[config.mk]
export PLATFORM = ihp-sg13g2
export DESIGN_NAME = uart_trx_core
export DESIGN_NICKNAME = d
export VERILOG_FILES = /design/src/rtl/uart_pkg.sv /design/src/rtl/uart_baud_gen.sv /design/src/rtl/uart_trx_core.sv
export SDC_FILE = /design/constraint.sdc
export NUM_CORES = 1
export LEC_CHECK = 0
export BUFFER_PORTS_ARGS = -buffer_cell sg13g2_buf_2
export CORE_UTILIZATION = 40
export CTS_CLUSTER_DIAMETER = 50
export DETAILED_ROUTE_END_ITERATION = 12
export PLACE_DENSITY = 0.59
export SLEW_MARGIN = 30
export SYNTH_ARGS = -nofsm -noshare
export SYNTH_HDL_FRONTEND = slang
export SYNTH_SLANG_ARGS = --single-unit
export TNS_END_PERCENT = 10
[constraint.sdc]
create_clock -name hw_clk -period 1.3 [get_ports hw_clk]
set_input_delay 0.065 -clock hw_clk [delete_from_list [all_inputs] [get_ports hw_clk]]
set_output_delay 0.065 -clock hw_clk [all_outputs]
set_load 0.01 [all_outputs]
[src/rtl/uart_pkg.sv]
// Shared types and constants for the UART transceiver: FSM state enums,
// parity-mode codes, oversampling ratio and the baud divider helper.
package uart_pkg;

    localparam int unsigned OVERSAMPLE = 16;

    localparam int unsigned PAR_NONE = 0;
    localparam int unsigned PAR_ODD  = 1;
    localparam int unsigned PAR_EVEN = 2;

    typedef enum logic [2:0] {TxIdle, TxStart, TxData, TxPar, TxStop} tx_state_e;
    typedef enum logic [2:0] {RxIdle, RxStart, RxData, RxPar, RxStop} rx_state_e;

    function automatic int unsigned baud_div(input int unsigned clk_hz, input int unsigned baud);
        return clk_hz / (OVERSAMPLE * baud);
    endfunction

endpackage

[src/rtl/uart_baud_gen.sv]
// Free-running oversample tick: one-cycle pulse every CLK_HZ/(16*BAUD) clocks.
module uart_baud_gen
    import uart_pkg::*;
#(
    parameter int unsigned CLK_HZ = 12000000,
    parameter int unsigned BAUD   = 9600
) (
    input  logic i_clk,
    input  logic i_rst_n,
    output logic o_tick
);

    localparam int unsigned DIV   = baud_div(CLK_HZ, BAUD);
    localparam int unsigned CNT_W = (DIV < 2) ? 1 : $clog2(DIV);
    localparam logic [CNT_W-1:0] CNT_LAST = CNT_W'(DIV - 1);

    if (DIV < 2) begin : g_div_check
        $error("uart_baud_gen: CLK_HZ/(16*BAUD) must be at least 2");
    end

    logic [CNT_W-1:0] r_cnt;

    always_ff @(posedge i_clk) begin
        if (!i_rst_n) begin
            r_cnt <= '0;
        end else if (r_cnt == CNT_LAST) begin
            r_cnt <= '0;
        end else begin
            r_cnt <= r_cnt + CNT_W'(1);
        end
    end

    assign o_tick = (r_cnt == CNT_LAST);

endmodule

[src/rtl/uart_trx_core.sv]
// Full-duplex UART core. Define UART_PARITY_EN to honour PARITY (odd/even bit
// sent and checked); otherwise no parity bit exists and rx_parity_err stays 0.
module uart_trx_core
    import uart_pkg::*;
#(
    parameter int unsigned CLK_HZ    = 12000000,
    parameter int unsigned BAUD      = 9600,
    parameter int unsigned DATA_BITS = 8,
    parameter int unsigned PARITY    = 0,
    parameter int unsigned STOP_BITS = 1
) (
    input  logic       hw_clk,
    input  logic       hw_rst_n,
    input  logic [7:0] tx_data,
    input  logic       tx_valid,
    output logic       tx_ready,
    output logic       uarttx,
    input  logic       uartrx,
    output logic [7:0] rx_data,
    output logic       rx_valid,
    output logic       rx_frame_err,
    output logic       rx_parity_err
);

    localparam int unsigned DIV     = baud_div(CLK_HZ, BAUD);
    localparam int unsigned BIT_CYC = OVERSAMPLE * DIV;
    localparam int unsigned TMR_W   = (BIT_CYC < 2) ? 1 : $clog2(BIT_CYC);
    localparam logic [TMR_W-1:0] TMR_LAST  = TMR_W'(BIT_CYC - 1);
    localparam logic [2:0]       DATA_LAST = 3'(DATA_BITS - 1);
    localparam logic [2:0]       STOP_LAST = 3'(STOP_BITS - 1);
    localparam logic [3:0]       HALF_LAST = 4'(OVERSAMPLE / 2 - 1);
    localparam logic [3:0]       FULL_LAST = 4'(OVERSAMPLE - 1);
    localparam logic             PAR_ODD_SEL = (PARITY == PAR_ODD);
`ifdef UART_PARITY_EN
    localparam bit PAR_EN = (PARITY != PAR_NONE);
`else
    localparam bit PAR_EN = 1'b0;
`endif

    if (DATA_BITS < 5 || DATA_BITS > 8) begin : g_bits_check
        $error("uart_trx_core: DATA_BITS must be 5..8");
    end
    if (STOP_BITS < 1 || STOP_BITS > 2) begin : g_stop_check
        $error("uart_trx_core: STOP_BITS must be 1 or 2");
    end

    logic w_tick;

    uart_baud_gen #(
        .CLK_HZ(CLK_HZ),
        .BAUD  (BAUD)
    ) u_baud (
        .i_clk  (hw_clk),
        .i_rst_n(hw_rst_n),
        .o_tick (w_tick)
    );

    // TX times bits in clocks from acceptance, so every bit is exactly 16 tick periods.
    tx_state_e              r_tx_state, w_tx_state_d;
    logic [TMR_W-1:0]       r_tx_tmr, w_tx_tmr_d;
    logic [2:0]             r_tx_cnt, w_tx_cnt_d;
    logic [DATA_BITS-1:0]   r_tx_shift, w_tx_shift_d;
    logic                   r_tx_par, w_tx_par_d;
    logic                   r_txd, w_txd_d;
    logic                   r_tx_ready, w_tx_ready_d;
    logic                   w_tx_bit_end;

    assign w_tx_bit_end = (r_tx_tmr == TMR_LAST);

    always_ff @(posedge hw_clk) begin
        if (!hw_rst_n) begin
            r_tx_state <= TxIdle;
            r_tx_tmr   <= '0;
            r_tx_cnt   <= '0;
            r_tx_shift <= '0;
            r_tx_par   <= 1'b0;
            r_txd      <= 1'b1;
            r_tx_ready <= 1'b0;
        end else begin
            r_tx_state <= w_tx_state_d;
            r_tx_tmr   <= w_tx_tmr_d;
            r_tx_cnt   <= w_tx_cnt_d;
            r_tx_shift <= w_tx_shift_d;
            r_tx_par   <= w_tx_par_d;
            r_txd      <= w_txd_d;
            r_tx_ready <= w_tx_ready_d;
        end
    end

    always_comb begin
        w_tx_state_d = r_tx_state;
        w_tx_tmr_d   = r_tx_tmr + TMR_W'(1);
        w_tx_cnt_d   = r_tx_cnt;
        w_tx_shift_d = r_tx_shift;
        w_tx_par_d   = r_tx_par;
        w_txd_d      = r_txd;
        w_tx_ready_d = 1'b0;
        unique case (r_tx_state)
            TxIdle: begin
                w_tx_tmr_d   = '0;
                w_txd_d      = 1'b1;
                w_tx_ready_d = 1'b1;
                if (tx_valid && r_tx_ready) begin
                    w_tx_state_d = TxStart;
                    w_txd_d      = 1'b0;
                    w_tx_ready_d = 1'b0;
                    w_tx_shift_d = tx_data[DATA_BITS-1:0];
                    w_tx_par_d   = (^tx_data[DATA_BITS-1:0]) ^ PAR_ODD_SEL;
                end
            end
            TxStart: begin
                if (w_tx_bit_end) begin
                    w_tx_state_d = TxData;
                    w_tx_tmr_d   = '0;
                    w_tx_cnt_d   = '0;
                    w_txd_d      = r_tx_shift[0];
                end
            end
            TxData: begin
                if (w_tx_bit_end) begin
                    w_tx_tmr_d = '0;
                    if (r_tx_cnt == DATA_LAST) begin
                        w_tx_cnt_d   = '0;
                        w_tx_state_d = PAR_EN ? TxPar : TxStop;
                        w_txd_d      = PAR_EN ? r_tx_par : 1'b1;
                    end else begin
                        w_tx_cnt_d   = r_tx_cnt + 3'd1;
                        w_tx_shift_d = r_tx_shift >> 1;
                        w_txd_d      = r_tx_shift[1];
                    end
                end
            end
            TxPar: begin
                if (w_tx_bit_end) begin
                    w_tx_state_d = TxStop;
                    w_tx_tmr_d   = '0;
                    w_tx_cnt_d   = '0;
                    w_txd_d      = 1'b1;
                end
            end
            TxStop: begin
                if (w_tx_bit_end) begin
                    w_tx_tmr_d = '0;
                    if (r_tx_cnt == STOP_LAST) begin
                        w_tx_state_d = TxIdle;
                        w_tx_ready_d = 1'b1;
                    end else begin
                        w_tx_cnt_d = r_tx_cnt + 3'd1;
                    end
                end
            end
            default: w_tx_state_d = TxIdle;
        endcase
    end

    assign tx_ready = r_tx_ready;
    assign uarttx   = r_txd;

    rx_state_e              r_rx_state, w_rx_state_d;
    logic                   r_rx_meta, r_rx_sync;
    logic [3:0]             r_rx_tcnt, w_rx_tcnt_d;
    logic [2:0]             r_rx_idx, w_rx_idx_d;
    logic [DATA_BITS-1:0]   r_rx_shift, w_rx_shift_d;
    logic                   r_rx_ppend, w_rx_ppend_d;
    logic [7:0]             r_rx_data, w_rx_data_d;
    logic                   r_rx_valid, w_rx_valid_d;
    logic                   r_rx_ferr, w_rx_ferr_d;
    logic                   r_rx_perr, w_rx_perr_d;

    always_ff @(posedge hw_clk) begin
        if (!hw_rst_n) begin
            r_rx_meta  <= 1'b1;
            r_rx_sync  <= 1'b1;
            r_rx_state <= RxIdle;
            r_rx_tcnt  <= '0;
            r_rx_idx   <= '0;
            r_rx_shift <= '0;
            r_rx_ppend <= 1'b0;
            r_rx_data  <= '0;
            r_rx_valid <= 1'b0;
            r_rx_ferr  <= 1'b0;
            r_rx_perr  <= 1'b0;
        end else begin
            r_rx_meta  <= uartrx;
            r_rx_sync  <= r_rx_meta;
            r_rx_state <= w_rx_state_d;
            r_rx_tcnt  <= w_rx_tcnt_d;
            r_rx_idx   <= w_rx_idx_d;
            r_rx_shift <= w_rx_shift_d;
            r_rx_ppend <= w_rx_ppend_d;
            r_rx_data  <= w_rx_data_d;
            r_rx_valid <= w_rx_valid_d;
            r_rx_ferr  <= w_rx_ferr_d;
            r_rx_perr  <= w_rx_perr_d;
        end
    end

    always_comb begin
        w_rx_state_d = r_rx_state;
        w_rx_tcnt_d  = r_rx_tcnt;
        w_rx_idx_d   = r_rx_idx;
        w_rx_shift_d = r_rx_shift;
        w_rx_ppend_d = r_rx_ppend;
        w_rx_data_d  = r_rx_data;
        w_rx_valid_d = 1'b0;
        w_rx_ferr_d  = r_rx_ferr;
        w_rx_perr_d  = r_rx_perr;
        if (w_tick) begin
            w_rx_tcnt_d = r_rx_tcnt + 4'd1;
            unique case (r_rx_state)
                RxIdle: begin
                    w_rx_tcnt_d = '0;
                    if (!r_rx_sync) w_rx_state_d = RxStart;
                end
                RxStart: begin
                    if (r_rx_tcnt == HALF_LAST) begin
                        // Line back high at mid start bit: a glitch, not a frame.
                        w_rx_tcnt_d  = '0;
                        w_rx_idx_d   = '0;
                        w_rx_state_d = r_rx_sync ? RxIdle : RxData;
                    end
                end
                RxData: begin
                    if (r_rx_tcnt == FULL_LAST) begin
                        w_rx_tcnt_d  = '0;
                        w_rx_shift_d = {r_rx_sync, r_rx_shift[DATA_BITS-1:1]};
                        if (r_rx_idx == DATA_LAST) begin
                            w_rx_state_d = PAR_EN ? RxPar : RxStop;
                        end else begin
                            w_rx_idx_d = r_rx_idx + 3'd1;
                        end
                    end
                end
                RxPar: begin
                    if (r_rx_tcnt == FULL_LAST) begin
                        w_rx_tcnt_d  = '0;
                        w_rx_ppend_d = (^{r_rx_shift, r_rx_sync}) ^ PAR_ODD_SEL;
                        w_rx_state_d = RxStop;
                    end
                end
                RxStop: begin
                    if (r_rx_tcnt == FULL_LAST) begin
                        w_rx_tcnt_d  = '0;
                        w_rx_valid_d = 1'b1;
                        w_rx_data_d  = 8'(r_rx_shift);
                        w_rx_ferr_d  = !r_rx_sync;
                        w_rx_perr_d  = PAR_EN && r_rx_ppend;
                        w_rx_state_d = RxIdle;
                    end
                end
                default: w_rx_state_d = RxIdle;
            endcase
        end
    end

    assign rx_data       = r_rx_data;
    assign rx_valid      = r_rx_valid;
    assign rx_frame_err  = r_rx_ferr;
    assign rx_parity_err = r_rx_perr;

endmodule

==> flow_metrics.env <==
export IMPL_synth_flop_cell="dfrbpq_1"
export IMPL_crit_path_end_kind="flip-flop"
export IMPL_die_area_um2=25100
export IMPL_max_cap_violations=0
export IMPL_path_cells="or2_1, or3_1, nor3_2, buf_1, nand2b_1, a21oi_2"
export IMPL_timing_setup_tns_ns=0
export IMPL_synth_comb_area_leader="simple AND/OR/NAND/NOR gates"
export IMPL_initial_utilization_pct=41.1
export IMPL_io_buffers=23
export IMPL_fp_row_count=32
export IMPL_outcome="finished, violations left"
export IMPL_layout_min_cycle_time_ns=1.23
export IMPL_die_width_um=159
export IMPL_worst_setup_path_start_kind="flip-flop"
export IMPL_p_total_mw=4.39
export IMPL_final_hold_viol_count=0
export IMPL_cts_tree="built"
export IMPL_fill_cells=895
export IMPL_yosysUniqueCellTypes=35
export IMPL_clk_latency_ns=0.33
export IMPL_final_layout_size_suffix_gt1_share_pct=13.3
export IMPL_layout_nets=502
export IMPL_violations="fanout limit"
export IMPL_gr_usage_all_layers_pct=5.58
export IMPL_post_route_period_util_pct=94.3
export IMPL_cpMaxStageDelayCell="dfrbpq_1"
export IMPL_drv_slew=0
export IMPL_ir_drop_mv=8.99
export IMPL_worstPathArrival_ns=1.43
export IMPL_yosysTopAreaCellShare_pct=51.4
export IMPL_reg2reg_slack_ns=0.07
export IMPL_clock_root_buffer="buf_4"
export IMPL_drt_total_wl_um=9480
export IMPL_place_ws_ns=0.0610
export IMPL_die_y_um=159
export IMPL_whs_ns=0.0175
export IMPL_drt_antenna_violating_nets=0
export IMPL_tap_cell_count=0
export IMPL_hpwl_um=7120
export IMPL_place_congestion=0.451
export IMPL_metal2_length_um=5500
export IMPL_hold_path_class="input port to flip-flop"
export IMPL_ys_top_cells_by_area="dfrbpq_1, mux2_1, nand2_1"
export IMPL_synth_compound_area_share_pct=9.15
export IMPL_yosysMostFrequentCell="dfrbpq_1"
export IMPL_netlist_area_um2=6100
export IMPL_cp_max_fo=5
export IMPL_viasPerCell=5.56
export IMPL_drc=0
export IMPL_crit_path_max_incr_delay_ns=0.22
export IMPL_wl_metal4_um=176
export IMPL_grt_pass1_vias=2786
export IMPL_pwr_density_cell_nw_per_um2=598
export IMPL_synth_warnings=1
export IMPL_synthTopCellsByCount="dfrbpq_1, nand2_1, nor2_1, o21ai_1, and2_1"
export IMPL_relSlewSlack_pct=85.6
export IMPL_netlist_instances=362
export IMPL_antenna_found_initial=0
export IMPL_max_freq_ghz=0.816
export IMPL_cts_path_max_buffers=2
export IMPL_drt_iter0_drc=106
export IMPL_yosys_area_share_simple_pct=26.9
export IMPL_boundaryPins=25
export IMPL_finalSetupViolations=0
export IMPL_synth_xor_area_share_pct=3.33
export IMPL_h_tree_depth=4
export IMPL_first_pass_iters=4
export IMPL_vias=2713
export IMPL_crit_required_ns=1.51
export IMPL_clkSinkCount=64
export IMPL_final_cells=488
export IMPL_rsz0062_at_grt="true"
export IMPL_tightest_slew_ns=0.361
export IMPL_overflow=0
export IMPL_timing_final_ws_setup_ns=0.0743
export IMPL_syn_area_per_cell_um2=16.9
export IMPL_clock_skew_ns=0.00369
export IMPL_core_area_um2=14900
export IMPL_clk_pin_slew_ns=0.03
export IMPL_synth_area_leader_cell="dfrbpq_1"
export IMPL_p_leak_nw=498
export IMPL_ys_ff_latch=64
export IMPL_ys_seq_area_share_pct=51.4
export IMPL_antenna_cells=0
export IMPL_cts_made_buffers=17
export IMPL_placed_cells_incl_taps=466
export IMPL_synthMuxAreaShare_pct=5.35
export IMPL_grt_max_degree=17
export IMPL_wl_metal3_um=3800
export IMPL_worstSetupPathType="flip-flop to flip-flop"
export IMPL_wire_per_inst_um=19.4
export IMPL_syn2layout_area_growth_pct=20.2
export IMPL_grt_pass1_wl_um=16300
export IMPL_drv_fanout=1
-- placed cells by master (no fill, tap or decap), drive strengths merged --
master	count
buf	77
dfrbpq	64
tiehi	64
nand2	43
nor2	34
a21oi	24
o21ai	22
nand2b	19
and2	19
mux2	18
nand3	14
nand4	14
inv	12
nor3	10
nor4	9
xor2	8
or2	6
xnor2	6
a22oi	5
and4	3
or3	3
nor2b	3
a221oi	3
dlygate4sd3	3
nand3b	2
and3	1
or4	1
tielo	1
-- per-stage QoR --
step / utilization [%] / area, µm²
global placement: 46.2 / 6870
detailed placement: 46.2 / 6870
global route: 49.4 / 7340
CTS: 49.1 / 7290
finish: 49.4 / 7340
floorplan: - / 6560
-- power by group --
part / switching [mW] / total (mW) / internal [mW]
clock: 0.546 / 1.47 / 0.926
combinational: 0.118 / 0.193 / 0.0746
sequential: 0.0187 / 2.72 / 2.71
total: 0.682 / 4.39 / 3.71
-- flip-flops by register name (all words and copies together), names as in the netlist --
register,flops
r_rx_meta,1
uarttx,1
tx_ready,1
r_rx_tcnt,4
r_rx_shift,8
r_tx_cnt,3
r_tx_state,3
r_rx_state,3
u_baud.r_cnt,7
r_tx_shift,8
r_rx_idx,3
r_rx_sync,1
rx_data,8
rx_frame_err,1
r_tx_tmr,11
rx_valid,1
-- final cells by class --
cell class | count | area, µm² | share of cell area (%)
Clock buffer | 17 | 392 | 5.34
Inverter | 12 | 65.3 | 0.890
Multi-Input combinational cell | 267 | 2740 | 37.3
Sequential cell | 64 | 3140 | 42.7
Tie cell | 65 | 472 | 6.43
Timing Repair Buffer | 63 | 535 | 7.29
-- kinds of logic after synthesis --
logic type      Yosys count
compound gates           54
xor+xnor                 14
buf+inv                  29
flops                    64
mux                      18
other cells               2
simple gates            181
-- metal layers --
metal / vias up / part of all wire (%) / global-route usage (%)
Metal5: - / 0 / 0
Metal4: 0 / 1.9 / 0
Metal3: 50 / 40 / 8.14
Metal2: 1174 / 58 / 15.0
Metal1: 1489 / - / -
-- what timing repair did --
action / CTS / global route
setup buffers: 0 / 2
setup endpoints to repair: 0 / 22
hold endpoints to repair: 4 / 1
hold buffers: 2 / 1
resized for setup: 0 / 5
-- critical path: cells and delay by family, from the launching register on --
family	cells	cell delay, ns
AOI/OAI and AO/OA	1	0.05
buffers and inverters	1	0.18
DFF	1	0.22
and+or+nand+nor	4	0.66
-- worst paths after layout --
check / start / end / cells past startpoint
setup / recovery: u_baud.r_cnt[5] / rx_data[6] / 6
hold / removal: tx_valid / tx_ready / 4
setup reg to reg: u_baud.r_cnt[5] / rx_data[6] / 6
hold reg to reg: r_rx_meta / r_rx_sync / 1
Note: power is estimated with default switching activity, not from simulation.
